File: src/rtl/opf_pkg.sv
// Shared field layout for the operand-fetch issue stage.
package opf_pkg;

   localparam int unsigned OPC_MSB = 31;
   localparam int unsigned OPC_LSB = 26;
   localparam int unsigned RD_MSB  = 25;
   localparam int unsigned RD_LSB  = 21;
   localparam int unsigned RS1_MSB = 20;
   localparam int unsigned RS1_LSB = 16;
   localparam int unsigned RS2_MSB = 15;
   localparam int unsigned RS2_LSB = 11;
   localparam int unsigned IMM_MSB = 15;
   localparam int unsigned IMM_LSB = 0;

   localparam int unsigned OPC_W   = OPC_MSB - OPC_LSB + 1;
   localparam int unsigned IMM_W   = IMM_MSB - IMM_LSB + 1;

   // opcode bit meanings: immediate form, and "no writeback"
   localparam int unsigned OPC_IMM_BIT  = 5;
   localparam int unsigned OPC_NOWB_BIT = 4;

endpackage

File: src/rtl/opf_scoreboard.sv
// Pending-write scoreboard: one bit per register, r0 never pending.
module opf_scoreboard #(
   parameter int RFW = 5
) (
   input  logic           clk,
   input  logic           rst_n,
   input  logic           set_en,
   input  logic [RFW-1:0] set_idx,
   input  logic           clr_en,
   input  logic [RFW-1:0] clr_idx,
   input  logic [RFW-1:0] q_rs1,
   input  logic [RFW-1:0] q_rs2,
   input  logic [RFW-1:0] q_rd,
   output logic           pend_rs1,
   output logic           pend_rs2,
   output logic           pend_rd
);

   localparam int unsigned NREG = 2 ** RFW;

   logic [NREG-1:0] pend;
   logic [NREG-1:0] pend_nxt;

   // Clear is applied before set so a same-edge set of the same index wins.
   always_comb begin
      pend_nxt = pend;
      if (clr_en) pend_nxt[clr_idx] = 1'b0;
      if (set_en) pend_nxt[set_idx] = 1'b1;
      pend_nxt[0] = 1'b0;
   end

   always_ff @(posedge clk) begin
      if (!rst_n) pend <= '0;
      else        pend <= pend_nxt;
   end

   assign pend_rs1 = pend[q_rs1];
   assign pend_rs2 = pend[q_rs2];
   assign pend_rd  = pend[q_rd];

endmodule

File: src/rtl/operand_fetch.sv
// Issue stage: RF read, RAW/WAW hazard check, operand register for execute.
// Optional writeback bypass enabled by defining OPF_WB_BYPASS_EN.
module operand_fetch
   import opf_pkg::*;
#(
   parameter int RFW = 5,
   parameter int DW  = 32,
   parameter int IW  = 32
) (
   input  logic             clk,
   input  logic             rst_n,
   input  logic             in_valid,
   output logic             in_ready,
   input  logic [IW-1:0]    in_instr,
   output logic [RFW-1:0]   rf_reg1,
   output logic [RFW-1:0]   rf_reg2,
   input  logic [DW-1:0]    rf_reg1data,
   input  logic [DW-1:0]    rf_reg2data,
   input  logic             wb_we,
   input  logic [RFW-1:0]   wb_reg,
   input  logic [DW-1:0]    wb_data,
   output logic             out_valid,
   input  logic             out_ready,
   output logic [OPC_W-1:0] out_opcode,
   output logic [RFW-1:0]   out_rd,
   output logic             out_rd_we,
   output logic [DW-1:0]    out_op1,
   output logic [DW-1:0]    out_op2
);

`ifdef OPF_WB_BYPASS_EN
   localparam bit WB_BYPASS = 1'b1;
`else
   localparam bit WB_BYPASS = 1'b0;
`endif

   logic [OPC_W-1:0] opcode;
   logic [RFW-1:0]   rd, rs1, rs2;
   logic [IMM_W-1:0] imm;
   logic             is_imm, rd_we;
   logic             pend_rs1, pend_rs2, pend_rd;
   logic             wb_hit1, wb_hit2, wb_clr;
   logic             haz1, haz2, haz_waw, hazard;
   logic             accept;
   logic [DW-1:0]    op1, op2;

   assign opcode = in_instr[OPC_MSB:OPC_LSB];
   assign rd     = in_instr[RD_LSB +: RFW];
   assign rs1    = in_instr[RS1_LSB +: RFW];
   assign rs2    = in_instr[RS2_LSB +: RFW];
   assign imm    = in_instr[IMM_MSB:IMM_LSB];
   assign is_imm = opcode[OPC_IMM_BIT];
   assign rd_we  = !opcode[OPC_NOWB_BIT] && (rd != '0);

   assign rf_reg1 = rs1;
   assign rf_reg2 = rs2;

   assign wb_clr  = wb_we && (wb_reg != '0);
   assign wb_hit1 = wb_we && (wb_reg == rs1) && (rs1 != '0);
   assign wb_hit2 = wb_we && (wb_reg == rs2) && (rs2 != '0);

   opf_scoreboard #(.RFW(RFW)) u_sb (
      .clk      (clk),
      .rst_n    (rst_n),
      .set_en   (accept && rd_we),
      .set_idx  (rd),
      .clr_en   (wb_clr),
      .clr_idx  (wb_reg),
      .q_rs1    (rs1),
      .q_rs2    (rs2),
      .q_rd     (rd),
      .pend_rs1 (pend_rs1),
      .pend_rs2 (pend_rs2),
      .pend_rd  (pend_rd)
   );

   // Without bypass a source stays hazardous through its wb cycle and is
   // read from the freshly written RF one cycle later.
   assign haz1    = pend_rs1 && (rs1 != '0) && !(WB_BYPASS && wb_hit1);
   assign haz2    = !is_imm && pend_rs2 && (rs2 != '0) && !(WB_BYPASS && wb_hit2);
   assign haz_waw = rd_we && pend_rd;
   assign hazard  = haz1 || haz2 || haz_waw;

   assign in_ready = !hazard && (!out_valid || out_ready);
   assign accept   = in_valid && in_ready;

   assign op1 = (WB_BYPASS && wb_hit1) ? wb_data : rf_reg1data;
   assign op2 = is_imm                 ? DW'($signed(imm)) :
                (WB_BYPASS && wb_hit2) ? wb_data : rf_reg2data;

   always_ff @(posedge clk) begin
      if (!rst_n) begin
         out_valid  <= 1'b0;
         out_opcode <= '0;
         out_rd     <= '0;
         out_rd_we  <= 1'b0;
         out_op1    <= '0;
         out_op2    <= '0;
      end else if (accept) begin
         out_valid  <= 1'b1;
         out_opcode <= opcode;
         out_rd     <= rd;
         out_rd_we  <= rd_we;
         out_op1    <= op1;
         out_op2    <= op2;
      end else if (out_ready) begin
         out_valid  <= 1'b0;
      end
   end

endmodule

File: config.mk
export PLATFORM = ihp-sg13g2
export DESIGN_NAME = operand_fetch
export DESIGN_NICKNAME = d
export VERILOG_FILES = /design/src/rtl/opf_pkg.sv /design/src/rtl/opf_scoreboard.sv /design/src/rtl/operand_fetch.sv
export SDC_FILE = /design/constraint.sdc
export NUM_CORES = 1
export LEC_CHECK = 0
export BUFFER_PORTS_ARGS = -buffer_cell sg13g2_buf_4
export CAP_MARGIN = 20
export CELL_PAD_IN_SITES_DETAIL_PLACEMENT = 2
export CELL_PAD_IN_SITES_GLOBAL_PLACEMENT = 2
export CORE_ASPECT_RATIO = 0.7
export CORE_UTILIZATION = 37
export DETAILED_ROUTE_END_ITERATION = 10
export PLACE_DENSITY_LB_ADDON = 0.1
export SETUP_SLACK_MARGIN = 0.02
export SLEW_MARGIN = 20
export SYNTH_ARGS = -nofsm -noshare
export SYNTH_HDL_FRONTEND = slang
export SYNTH_SLANG_ARGS = --single-unit
File: constraint.sdc
create_clock -name clk -period 2.95 [get_ports clk]
set_input_delay 0 -clock clk [delete_from_list [all_inputs] [get_ports clk]]
set_output_delay 0 -clock clk [all_outputs]
set_load 0.01 [all_outputs]
File: ihp-sg13g2_excerpts/config.mk
# Some lines of ihp-sg13g2/config.mk
# The design's config.mk overrides what is set with ?=.
export DONT_USE_CELLS += \
sg13g2_lgcp_1 \
sg13g2_sighold \
sg13g2_slgcp_1 \
sg13g2_dfrbp_2
export MIN_ROUTING_LAYER    ?= Metal2
export MAX_ROUTING_LAYER    ?= Metal5
File: ihp-sg13g2_excerpts/tech.lef
# Some lines of ihp-sg13g2/lef/sg13g2_tech.lef
LAYER Metal1
  TYPE ROUTING ;
  DIRECTION HORIZONTAL ;
  PITCH 0.42 ;
  WIDTH 0.16 ;
END Metal1
LAYER Metal2
  TYPE ROUTING ;
  DIRECTION VERTICAL ;
  PITCH 0.48 ;
  WIDTH 0.20 ;
END Metal2
LAYER Metal3
  TYPE ROUTING ;
  DIRECTION HORIZONTAL ;
  PITCH 0.42 ;
  WIDTH 0.20 ;
END Metal3
LAYER Metal4
  TYPE ROUTING ;
  DIRECTION VERTICAL ;
  PITCH 0.48 ;
  WIDTH 0.20 ;
END Metal4
LAYER Metal5
  TYPE ROUTING ;
  DIRECTION HORIZONTAL ;
  PITCH 0.42 ;
  WIDTH 0.20 ;
END Metal5
# Some lines of ihp-sg13g2/lef/sg13g2_stdcell.lef
SITE CoreSite
  CLASS CORE ;
  SIZE 0.48 BY 3.78 ;
END CoreSite
File: ihp-sg13g2_excerpts/setRC.tcl
# Some lines of ihp-sg13g2/setRC.tcl
# Resistance in kohm and capacitance in pF, per um of wire. Final timing uses extracted values instead.
set_layer_rc -layer Metal2 -resistance 2.53519E-03 -capacitance 1.69121E-04
set_layer_rc -layer Metal3 -resistance 1.54329E-03 -capacitance 1.82832E-04
set_layer_rc -layer Metal4 -resistance 6.31424E-04 -capacitance 1.66454E-04
set_layer_rc -layer Metal5 -resistance 6.84051E-04 -capacitance 8.57431E-05
set_wire_rc -signal -resistance 2.07259E-03 -capacitance 1.73072E-04
set_wire_rc -clock -resistance 2.48603E-03 -capacitance 1.44812E-04
File: ihp-sg13g2_excerpts/cells.lib
/* Parts of the Liberty data used for synthesis and timing (excerpt, values as in the source). It
   holds, for a selection of cell families, the type with the most instances after synthesis of the
   first run. Some cells of the worst setup path after synthesis of the first run are included.
   Delay tables are given for some arcs of that path, cut to the rows and columns near its slews and
   loads. Of an arc's conditions, only those that set its delay on the path are kept. Further tables
   are examples, with their first few index points only. Other cells, attributes and tables are
   omitted. */
/* ihp-sg13g2/lib/sg13g2_stdcell_typ_1p20V_25C.lib */
library (sg13g2_stdcell_typ_1p20V_25C) {
  delay_model : table_lookup;
  capacitive_load_unit (1,pf);
  leakage_power_unit : "1pW";
  time_unit : "1ns";
  voltage_unit : "1V";
  nom_temperature : 25;
  nom_voltage : 1.2;
  operating_conditions (sg13g2_stdcell_typ_1p20V_25C) {
    process : 1;
    temperature : 25;
    voltage : 1.2;
  }
  power_lut_template (POWER_7x7ds1) {
    variable_1 : input_transition_time;
    variable_2 : total_output_net_capacitance;
  }
  lu_table_template (TIMING_DELAY_7x7ds1) {
    variable_1 : input_net_transition;
    variable_2 : total_output_net_capacitance;
  }
  power_lut_template (passive_POWER_7x1ds1) {
    variable_1 : input_transition_time;
  }
  cell (sg13g2_a221oi_1) {
    area : 14.5152;
    pin (Y) {
      direction : "output";
      function : "!((A1*A2)+(B1*B2)+C1)";
      timing () {
        related_pin : "A1";
        timing_sense : negative_unate;
        timing_type : combinational;
        when : "(A2 * !B1 * !B2 * !C1)";
        cell_fall (TIMING_DELAY_7x7ds1) {
          index_1 ("0.0186, 0.0966");
          index_2 ("0.001, 0.0234, 0.039");
          values ( \
            "0.0513112, 0.151401, 0.216943", \
            "0.0874307, 0.193523, 0.25923" \
          );
        }
      }
    }
    pin (A1) {
      direction : "input";
      capacitance : 0.00296655;
    }
    pin (A2) {
      direction : "input";
      capacitance : 0.00300247;
    }
    pin (B1) {
      direction : "input";
      capacitance : 0.00292453;
    }
    pin (B2) {
      direction : "input";
      capacitance : 0.00302059;
    }
    pin (C1) {
      direction : "input";
      capacitance : 0.0028559;
    }
  }
  cell (sg13g2_buf_8) {
    area : 23.5872;
    pin (X) {
      direction : "output";
      function : "A";
      timing () {
        related_pin : "A";
        timing_sense : positive_unate;
        timing_type : combinational;
        cell_fall (TIMING_DELAY_7x7ds1) {
          index_1 ("0.0186, 0.0966, 0.174");
          index_2 ("0.001, 0.1872");
          values ( \
            "0.0630408, 0.128584", \
            "0.100198, 0.166951", \
            "0.124937, 0.193854" \
          );
        }
      }
    }
    pin (A) {
      direction : "input";
      capacitance : 0.00856578;
    }
  }
  cell (sg13g2_dfrbpq_1) {
    area : 48.9888;
    cell_leakage_power : 510.516;
    pin (Q) {
      direction : "output";
      function : "IQ";
      timing () {
        related_pin : "CLK";
        timing_sense : non_unate;
        timing_type : rising_edge;
        cell_fall (TIMING_DELAY_7x7ds1) {
          index_1 ("0.0186, 0.0966, 0.174");
          index_2 ("0.001, 0.0234, 0.039");
          values ( \
            "0.154285, 0.209118, 0.243731", \
            "0.191894, 0.246853, 0.281603", \
            "0.217177, 0.272107, 0.306819" \
          );
        }
      }
    }
    pin (CLK) {
      direction : "input";
      capacitance : 0.00276968;
      internal_power () {
        rise_power (passive_POWER_7x1ds1) {
          index_1 ("0.0186, 0.0966");
          values ( \
            "0.0110468, 0.0106605" \
          );
        }
      }
    }
    pin (D) {
      direction : "input";
      capacitance : 0.00141962;
    }
    pin (RESET_B) {
      direction : "input";
      capacitance : 0.00508666;
    }
    ff (IQ,IQN) {
      clear : "RESET_B'";
      clocked_on : "CLK";
      next_state : "D";
    }
  }
  cell (sg13g2_nand3_1) {
    area : 9.072;
    cell_leakage_power : 87.1848;
    pin (Y) {
      direction : "output";
      function : "!(A*B*C)";
      timing () {
        related_pin : "C";
        timing_sense : negative_unate;
        timing_type : combinational;
        cell_rise (TIMING_DELAY_7x7ds1) {
          index_1 ("0.0186, 0.0966");
          index_2 ("0.001, 0.0234, 0.039");
          values ( \
            "0.0313866, 0.0958941, 0.139441", \
            "0.0617536, 0.139592, 0.184045" \
          );
        }
      }
    }
    pin (A) {
      direction : "input";
      capacitance : 0.00287977;
    }
    pin (B) {
      direction : "input";
      capacitance : 0.00300949;
    }
    pin (C) {
      direction : "input";
      capacitance : 0.00297917;
    }
  }
  cell (sg13g2_nor3_2) {
    area : 16.3296;
    pin (Y) {
      direction : "output";
      function : "!(A+B+C)";
      timing () {
        related_pin : "C";
        timing_sense : negative_unate;
        timing_type : combinational;
        cell_fall (TIMING_DELAY_7x7ds1) {
          index_1 ("0.0966, 0.174, 0.3294");
          index_2 ("0.001, 0.0468");
          values ( \
            "0.0433905, 0.121461", \
            "0.0543906, 0.156197", \
            "0.0677191, 0.208145" \
          );
        }
      }
    }
    pin (A) {
      direction : "input";
      capacitance : 0.00575969;
    }
    pin (B) {
      direction : "input";
      capacitance : 0.0057518;
    }
    pin (C) {
      direction : "input";
      capacitance : 0.00557185;
    }
  }
  cell (sg13g2_o21ai_1) {
    area : 9.072;
    cell_leakage_power : 126.64;
    pin (Y) {
      direction : "output";
      function : "!((A1+A2)*B1)";
      internal_power () {
        related_pin : "B1";
        rise_power (POWER_7x7ds1) {
          index_1 ("0.0186, 0.0966, 0.174");
          index_2 ("0.001, 0.0234");
          values ( \
            "0.00172614, 0.00224959", \
            "0.00156982, 0.00200902", \
            "0.00172095, 0.00186158" \
          );
        }
      }
    }
    pin (A1) {
      direction : "input";
      capacitance : 0.00337155;
    }
    pin (A2) {
      direction : "input";
      capacitance : 0.0033406;
    }
    pin (B1) {
      direction : "input";
      capacitance : 0.00320963;
    }
  }
}
# == The excerpt's cells in the synthesized netlist of the first run ==
# synth_cell_usage
lib_cell,n,area_um2
dfrbpq_1,108,5290.8
o21ai_1,94,852.8
nand3_1,85,771.1
nor3_2,55,898.1
buf_8,24,566.1
a221oi_1,3,43.5
other types (26),371,4084.1
all cells,740,12506.5

# == Slew, load and delay along the worst setup path after synthesis of the first run ==
# No wires, ideal clock.
# synth_path_start
path_kind,reg-to-reg
launch_clock_arrival_ns,0.0000
# synth_arcs
lib_cell,arc,edges,input_transition_ns,fanout,load_cap_pF,cell_delay_ns
dfrbpq_1,CLK -> Q,rise -> fall,0.0000,4,0.0113,0.1705
mux4_1,A3 -> X,fall -> fall,0.0440,1,0.0029,0.1883
nand3_1,C -> Y,fall -> rise,0.0381,1,0.0026,0.0437
and4_1,D -> X,rise -> rise,0.0340,1,0.0029,0.1524
a221oi_1,A1 -> Y,rise -> fall,0.0388,3,0.0105,0.1039
or3_1,C -> X,fall -> fall,0.1093,1,0.0084,0.1701
buf_8,A -> X,fall -> fall,0.0512,3,0.0238,0.0867
buf_16,A -> X,fall -> fall,0.0256,10,0.0746,0.0796
buf_8,A -> X,fall -> fall,0.0300,10,0.0330,0.0798
nor3_1,B -> Y,fall -> rise,0.0282,1,0.0057,0.1166
nor3_2,C -> Y,rise -> fall,0.1146,1,0.0014,0.0467
# synth_path_end
t_arrival_ns,1.2383
t_required_ns,2.8193
path_slack_ns,1.5810

==> results.sh, run 1 <==
export IMPL_port_buffers=193
export IMPL_taps=0
export IMPL_synth_xor_area_share_pct=0
export IMPL_critPathKind="flop to flop"
export IMPL_post_route_drc_count=0
export IMPL_synth_top_area_share_pct=42.3
export IMPL_wirelength_um=39300
export IMPL_postRouteAntennaNets=0
export IMPL_ys_warn_count=1
export IMPL_nets=1246
export IMPL_violations="max-fanout violations"
export IMPL_syn_to_final_growth_pct=36.0
export IMPL_worst_pin_slew_ps=717
export IMPL_path_max_fanout=7
export IMPL_syn_inst=740
export IMPL_vias=6624
export IMPL_clock_latency_ps=300
export IMPL_report_final_slew_viol_count=0
export IMPL_drt_iter0_markers=330
export IMPL_power_density_mw_per_mm2=234
export IMPL_ctsRootBufferMaster="buf_8"
export IMPL_layout_commonest_cell="buf_4"
export IMPL_start_util_pct=37.7
export IMPL_cp_required_ps=3130
export IMPL_synth_comb_area_leader="simple AND/OR/NAND/NOR gates"
export IMPL_cp_arrival_ps=2510
export IMPL_synth_largest_area_cell="dfrbpq_1"
export IMPL_rows=40
export IMPL_synth_simple_area_share_pct=23.4
export IMPL_yosysSeqAreaShare_pct=42.3
export IMPL_max_cap_viol_count=0
export IMPL_cts_sinks=108
export IMPL_grt_use_total_pct=10.8
export IMPL_numCtsBuffers=17
export IMPL_endpoint_kind="flop"
export IMPL_overflow=0
export IMPL_die_y_um=189
export IMPL_dr_pass1_iters=4
export IMPL_die_area_mm2=0.0481
export IMPL_synthMuxAreaShare_pct=9.60
export IMPL_die_w_um=255
export IMPL_place_ws_ps=622
export IMPL_final_cell_mix="buf_4, dfrbpq_1, tiehi"
export IMPL_vias_per_cell=5.96
export IMPL_antenna_found_initial=0
export IMPL_wl_per_cell_um=35.4
export IMPL_grt_pass1_wl_um=59200
export IMPL_drv_fanout=1
export IMPL_core_area_mm2=0.0332
export IMPL_htree_levels=4
export IMPL_period_share_pct=78.9
export IMPL_synth_area_leaders="dfrbpq_1, nor3_2, o21ai_1"
export IMPL_status="finished, violations left"
export IMPL_hold_path_depth=3
export IMPL_synth_compound_area_share_pct=13.4
export IMPL_num_io_pins=226
export IMPL_fin_skew_ps=6.71
export IMPL_synth_flop_cell="dfrbpq_1"
export IMPL_cts_tree="done"
export IMPL_hp_class="primary input to flop"
export IMPL_rsz0062_at_grt="false"
export IMPL_tns_ps=0
export IMPL_syn_area_mm2=0.0125
export IMPL_min_period_ps=2330
export IMPL_synth_cell_type_count=32
export IMPL_irDropWorstVdd_uv=2410
export IMPL_setup_viol=0
export IMPL_drive_above_1_share_pct=24.8
export IMPL_finalHoldViolCount=0
export IMPL_cts_setup_buffers=0
export IMPL_max_freq_ghz=0.429
export IMPL_syn_avg_cell_area_um2=16.9
export IMPL_reg2regPathDepth=10
export IMPL_power_leakage_nw=1110
export IMPL_place_hpwl_um=30300
export IMPL_relSlewSlack_pct=71.4
export IMPL_synth_seq_cells=108
export IMPL_crit_path_start_kind="flop"
export IMPL_routabilityCongestion=0.567
export IMPL_grt_pass1_vias=7361
export IMPL_grt_max_degree=17
export IMPL_cts_clk_slew_worst_paths_ps=30
export IMPL_cts_max_path_buffers=2
export IMPL_worst_slack_ps=621
-- state kept, by name (all words and copies together), names as in the netlist --
| name | count |
|---|---|
| out_op1 | 32 |
| out_op2 | 32 |
| out_opcode | 6 |
| out_rd | 5 |
| out_rd_we | 1 |
| out_valid | 1 |
| u_sb.pend | 31 |
-- what timing repair did --
item                                   CTS  global route
endpoints found under the hold margin   43             2
resized for setup                        0             0
hold buffers                            44             3
-- where the power goes --
group / switching [mW] / internal (mW)
combinational: 0.299 / 0.291
clock: 0.456 / 0.817
sequential: 0.0348 / 2.08
total: 0.790 / 3.19
-- Yosys cell counts (all sizes together) (3+ instances only) --
cell type and number:
nor2b 11, and2 7, a22oi 4, inv 27
mux2 41, a221oi 3, o21ai 94, nand2b 4
mux4 12, nor3 77, buf 85, nand4 10
nor2 15, nor4 3, nand3 85, nand2 65
dfrbpq 108, a21oi 77, a21o 3
-- layout make-up --
type | count | area [um2]
Tie cell | 108 | 784
Timing Repair Buffer | 327 | 4210
Multi-Input combinational cell | 519 | 5810
Antenna cell | 1 | 5.44
Clock inverter | 4 | 21.8
Inverter | 27 | 147
Fill cell | 2070 | 16200
Sequential cell | 108 | 5290
Clock buffer | 17 | 749
-- worst paths after layout --
check,slack (ps),to,start
worst max-delay path,620,out_opcode[4],u_sb.pend[21]
worst min-delay path,8,out_rd[2],rst_n
worst max register to register,620,out_opcode[4],u_sb.pend[21]
worst min register to register,310,out_op1[1],out_op1[1]
-- logic make-up (layout without fill, tap and decap cells) --
logic type | Yosys count | count (layout)
buffers and inverters | 112 | 375
AND/OR/NAND/NOR | 285 | 285
flip-flops | 108 | 108
AO/OA/AOI/OAI | 181 | 181
other | 1 | 109
multiplexers | 53 | 53
-- critical path: stages, from the launching register on --
cell and delay (ps):
dfrbpq_1 260, mux4_1 210, nand3_1 100, and4_1 120, a221oi_1 290, or3_1 300
buf_2 200, buf_1 170, o21ai_1 90, a21oi_1 90, dlygate4sd3_1 380
-- through the flow --
stage	hold slack, ps	util, %	power (mW)	cell area (um2)	std cells
6_report	8.42	51.3	3.98	17000	1111
5_1_grt	2.38	51.3	4.10	17000	1110
4_1_cts	0.0191	51.1	3.98	17000	1107
3_5_place_dp	138	46.6	2.67	15500	1042
3_3_place_gp	138	46.6	2.64	15500	1042
2_1_floorplan	66.9	-	2.45	13300	847
-- per-layer routing --
| layer | vias up | wire (um) | track usage, % |
|---|---|---|---|
| Metal1 | 3345 | - | - |
| Metal2 | 3192 | 22000 | 27.7 |
| Metal3 | 87 | 16800 | 16.6 |
| Metal4 | 0 | 492 | 0 |
| Metal5 | - | 0 | 0 |
Note: power is estimated with default switching activity, not from simulation.
==> run 2, diff against run 1 <==
--- a/config.mk
+++ b/config.mk
@@ -10,7 +10,7 @@
 export CELL_PAD_IN_SITES_DETAIL_PLACEMENT = 2
 export CELL_PAD_IN_SITES_GLOBAL_PLACEMENT = 2
 export CORE_ASPECT_RATIO = 0.7
-export CORE_UTILIZATION = 37
+export CORE_UTILIZATION = 31
 export DETAILED_ROUTE_END_ITERATION = 10
 export PLACE_DENSITY_LB_ADDON = 0.1
 export SETUP_SLACK_MARGIN = 0.02
==> constraint.sdc (replaced) <==
create_clock -name clk -period 2 [get_ports clk]
set_input_delay 0 -clock clk [delete_from_list [all_inputs] [get_ports clk]]
set_output_delay 0 -clock clk [all_outputs]
set_load 0.01 [all_outputs]
==> results.sh, run 2 (synthesized netlist as in run 1, its figures left out) <==
export IMPL_status="finished, violations left"
export IMPL_violations="max-fanout violations"
export IMPL_postRouteAntennaNets=0
export IMPL_post_route_drc_count=0
export IMPL_drt_iter0_markers=388
export IMPL_grt_use_total_pct=8.90
export IMPL_cts_tree="done"
export IMPL_cts_sinks=108
export IMPL_die_area_mm2=0.0559
export IMPL_taps=0
export IMPL_core_area_mm2=0.0398
export IMPL_min_period_ps=1830
export IMPL_final_cell_mix="buf_4, dfrbpq_1, tiehi"
export IMPL_die_y_um=203
export IMPL_power_density_mw_per_mm2=335
export IMPL_antenna_cells=0
export IMPL_report_final_slew_viol_count=0
export IMPL_routabilityCongestion=0.561
export IMPL_layout_commonest_cell="buf_4"
export IMPL_vias=6542
export IMPL_cp_required_ps=2170
export IMPL_overflow=0
export IMPL_irDropWorstVdd_uv=4050
export IMPL_worst_pin_slew_ps=447
export IMPL_relSlewSlack_pct=82.2
export IMPL_cts_clk_slew_worst_paths_ps=30
export IMPL_nets=1294
export IMPL_grt_pass1_vias=7353
export IMPL_drv_fanout=1
export IMPL_num_io_pins=226
export IMPL_power_leakage_nw=1490
export IMPL_crit_path_start_kind="flop"
export IMPL_crit_chain="mux2_1 -> nand3_1 -> nand4_1 -> a221oi_1 -> buf_2 -> a21o_1 -> buf_1 -> buf_1 -> a21oi_1 -> nor3_2"
export IMPL_placed_area_mm2=0.0158
export IMPL_setup_viol=0
export IMPL_numCtsBuffers=17
export IMPL_endpoint_kind="flop"
export IMPL_cts_max_path_buffers=2
export IMPL_clock_latency_ps=310
export IMPL_fin_skew_ps=4.54
export IMPL_fillers=2605
export IMPL_place_ws_ps=100
export IMPL_cp_arrival_ps=2000
export IMPL_syn_to_final_growth_pct=40.8
export IMPL_rows=44
export IMPL_vias_per_cell=5.65
export IMPL_path_common_cell="buf_1"
export IMPL_critPathKind="flop to flop"
export IMPL_die_w_um=275
export IMPL_grt_max_degree=17
export IMPL_worst_slack_ps=175
export IMPL_period_share_pct=91.3
export IMPL_slowest_stage="dfrbpq_1"
export IMPL_ctsRootBufferMaster="buf_8"
export IMPL_port_buffers=193
export IMPL_antenna_found_initial=0
export IMPL_wirelength_um=37700
export IMPL_max_freq_ghz=0.548
export IMPL_hp_class="primary input to flop"
export IMPL_wl_per_cell_um=32.5
export IMPL_max_stage_delay_ps=240
export IMPL_top_regs="out_op1 x32, out_op2 x32, u_sb.pend x31"
export IMPL_power_mw=5.90
export IMPL_dr_pass1_iters=4
export IMPL_htree_levels=4
export IMPL_place_hpwl_um=29500
export IMPL_fin_area_mm2=0.0176
export IMPL_drive_above_1_share_pct=25.3
export IMPL_finalHoldViolCount=0
export IMPL_tns_ps=0
export IMPL_rsz0062_at_grt="true"
export IMPL_grt_pass1_wl_um=56500
export IMPL_max_cap_viol_count=0
export IMPL_path_max_fanout=8
export IMPL_start_util_pct=31.4
-- run 2: cell count changes in the layout (fill, tap and decap cells not counted) --
| cell | change |
|---|---|
| or3_1 | -1 |
| buf_2 | +9 |
| buf_4 | +3 |
| or3_2 | +1 |
| buf_8 | +5 |
| dlygate4sd3_1 | +15 |
| buf_1 | +16 |
| antennanp | -1 |
-- run 2: timing repair --
item                                    CTS  global route
endpoints found under the setup margin    0            42
hold endpoints to repair                 60             1
hold buffers                             60             2
gates resized for setup                   0             1
setup buffers                             0             8
-- run 2: cell type report --
type | instances | area (um2) | share of cell area [%]
clock inverters | 4 | 21.8 | 0.124
repair buffers | 375 | 4810 | 27.3
multi-input cells | 519 | 5810 | 33.0
flip-flops and latches | 108 | 5290 | 30.0
clock buffers | 17 | 749 | 4.25
inverters | 27 | 147 | 0.834
tie cells | 108 | 784 | 4.45
-- run 2: power breakdown --
part           internal [mW]  switching, mW
Sequential              3.07         0.0452
Combinational          0.476          0.437
Clock                   1.21          0.672
-- run 2: critical path, delay by kind of cell, from the launching register on --
kind	cells	cell delay, ps
buffers and inverters	3	540
AO/OA/AOI/OAI	3	470
AND/OR/NAND/NOR	3	300
flip-flops	1	240
multiplexers	1	140
-- run 2: path summary, 6_finish.rpt --
kind	start	slack, ps	depth (start not counted)	to
worst min-delay path	rf_reg2data[11]	20	4	out_op2[11]
worst max-delay path	u_sb.pend[22]	170	10	out_op2[18]
worst max register to register	u_sb.pend[22]	170	10	out_op2[18]
worst min register to register	out_op2[3]	310	2	out_op2[3]
-- run 2: metrics by stage --
stage / utilization (%) / cells / hold slack [ps]
after floorplan: - / 847 / 66.9
after global placement: 39.6 / 1067 / 137
after detailed placement: 39.6 / 1067 / 137
after CTS: 44.0 / 1148 / 0.487
after global routing: 44.2 / 1158 / 9.65
final: 44.2 / 1158 / 18.7
-- run 2: layer usage --
layer / up-vias / wire length, um / GRT usage, %
Metal1: 3441 / - / -
Metal2: 3061 / 20200 / 21.4
Metal3: 40 / 17200 / 14.8
Metal4: 0 / 266 / 0
Metal5: - / 0 / 0
==> run 3, diff against run 2 <==
--- a/config.mk
+++ b/config.mk
@@ -9,7 +9,7 @@
 export CAP_MARGIN = 20
 export CELL_PAD_IN_SITES_DETAIL_PLACEMENT = 2
 export CELL_PAD_IN_SITES_GLOBAL_PLACEMENT = 2
-export CORE_ASPECT_RATIO = 0.7
+export CORE_ASPECT_RATIO = 1.5
 export CORE_UTILIZATION = 31
 export DETAILED_ROUTE_END_ITERATION = 10
 export PLACE_DENSITY_LB_ADDON = 0.1
==> results.sh, run 3 (synthesized netlist as in run 1, its figures left out) <==
export IMPL_cp_arrival_ps=1980
export IMPL_place_hpwl_um=30300
export IMPL_ctsRootBufferMaster="buf_8"
export IMPL_power_leakage_nw=1460
export IMPL_worst_pin_slew_ps=538
export IMPL_power_density_mw_per_mm2=335
export IMPL_critPathKind="flop to flop"
export IMPL_min_period_ps=1810
export IMPL_seqPwrFrac_pct=52.7
export IMPL_numCtsBuffers=17
export IMPL_syn_to_final_growth_pct=40.7
export IMPL_status="finished, violations left"
export IMPL_crit_path_start_kind="flop"
export IMPL_cts_tree="done"
export IMPL_p_switching_mw=1.15
export IMPL_die_area_mm2=0.0559
export IMPL_period_share_pct=90.3
export IMPL_hp_class="primary input to flop"
export IMPL_crit_buf_inv=2
export IMPL_place_ws_ps=119
export IMPL_clock_latency_ps=310
export IMPL_dp_cells=1068
export IMPL_layout_commonest_cell="buf_4"
export IMPL_drt_iter0_markers=339
export IMPL_crit_chain="mux4_1 -> mux2_1 -> nor4_2 -> a221oi_1 -> nor3_2 -> buf_2 -> buf_1 -> nand3_1 -> a21oi_1"
export IMPL_cp_required_ps=2170
export IMPL_final_cells=1152
export IMPL_final_core_util_pct=44.4
export IMPL_max_stage_delay_ps=240
export IMPL_die_w_um=199
export IMPL_die_y_um=281
export IMPL_start_util_pct=31.6
export IMPL_routabilityCongestion=0.485
export IMPL_metal4_length_um=803
export IMPL_dr_pass1_iters=4
export IMPL_htree_levels=4
export IMPL_metal3WireLength_um=14800
export IMPL_worst_slack_ps=193
export IMPL_setup_viol=0
export IMPL_drv_fanout=1
export IMPL_vias=6589
export IMPL_post_route_drc_count=0
export IMPL_cts_max_path_buffers=2
export IMPL_fin_skew_ps=9.09
export IMPL_cts_sinks=108
export IMPL_port_buffers=193
export IMPL_max_freq_ghz=0.554
export IMPL_power_internal_mw=4.74
export IMPL_nets=1288
export IMPL_wirelength_um=38200
export IMPL_core_area_mm2=0.0396
export IMPL_finalHoldViolCount=0
export IMPL_overflow=0
export IMPL_antenna_cells=0
export IMPL_slowest_stage="mux4_1"
export IMPL_relSlewSlack_pct=78.5
export IMPL_num_io_pins=226
export IMPL_endpoint_kind="flop"
export IMPL_max_cap_viol_count=0
export IMPL_path_max_fanout=8
export IMPL_rows=64
export IMPL_drive_above_1_share_pct=26.1
export IMPL_grt_use_total_pct=9.02
export IMPL_rsz0062_at_grt="false"
export IMPL_timing_hold_ws_ps=29.9
export IMPL_postRouteAntennaNets=0
export IMPL_swShare_pct=19.6
export IMPL_wl_metal2_um=22600
export IMPL_antenna_found_initial=0
export IMPL_report_final_slew_viol_count=0
export IMPL_top_regs="out_op1 x32, out_op2 x32, u_sb.pend x31"
export IMPL_irDropWorstVdd_uv=5840
export IMPL_violations="max-fanout violations"
export IMPL_path_delay_family="simple AND/OR/NAND/NOR gates"
export IMPL_wl_per_cell_um=33.1
export IMPL_power_share_clock_pct=31.9
export IMPL_final_cell_mix="buf_4, dfrbpq_1, tiehi"
export IMPL_grt_pass1_wl_um=56300
export IMPL_taps=0
export IMPL_tns_ps=0
export IMPL_grt_pass1_vias=7133
export IMPL_grt_max_degree=17
export IMPL_cts_clk_slew_worst_paths_ps=30
export IMPL_power_frac_comb_pct=15.4
export IMPL_vias_per_cell=5.72
## run 3: worst reg2reg max path, delay by kind of cell, from the launching register on
kind / cells / stage delay, ps
compound gates: 2 / 220
simple gates: 3 / 470
buf+inv: 2 / 370
mux: 2 / 380
flops: 1 / 230
## run 3: cell type report
type / instances / area (um2)
Clock inverter: 4 / 21.8
Multi-Input combinational cell: 519 / 5810
Timing Repair Buffer: 369 / 4800
Tie cell: 108 / 784
Fill cell: 2637 / 22000
Clock buffer: 17 / 749
Sequential cell: 108 / 5290
Inverter: 27 / 147
## run 3: per-stage QoR
step / total power [mW] / area (um2)
finish: 5.90 / 17600
detailed placement: 3.97 / 15800
CTS: 5.95 / 17500
global placement: 3.96 / 15800
global route: 6.11 / 17600
floorplan: 3.61 / 13300
## run 3: worst paths after layout
path / from / end / slack (ps) / cells after the start
worst min register to register: out_op2[28] / out_op2[28] / 310 / 2
worst min-delay path: rf_reg2data[29] / out_op2[29] / 30 / 5
worst max-delay path: u_sb.pend[11] / out_opcode[1] / 190 / 9
worst max register to register: u_sb.pend[11] / out_opcode[1] / 190 / 9
## run 3: repair_timing
action	4_1_cts	5_1_grt
endpoints found under the setup margin	0	20
setup buffers	0	2
hold endpoints to repair	62	2
hold buffers	58	3
resized for setup	0	1
## run 3: power groups by stage
stage | logic [mW] | registers, mW | clock network (mW)
global route | 0.991 | 3.12 | 2.00
detailed placement | 0.830 | 3.14 | 0
CTS | 0.911 | 3.11 | 1.93
global placement | 0.823 | 3.13 | 0
floorplan | 0.466 | 3.15 | 0
finish | 0.911 | 3.11 | 1.88
## run 3: per-layer routing
| layer | vias to the layer above | part of all wire, % | global-route usage, % |
|---|---|---|---|
| Metal5 | - | 0 | 0 |
| Metal4 | 0 | 2.1 | 0.153 |
| Metal3 | 64 | 39 | 12.3 |
| Metal2 | 3097 | 59 | 24.7 |
| Metal1 | 3428 | - | - |
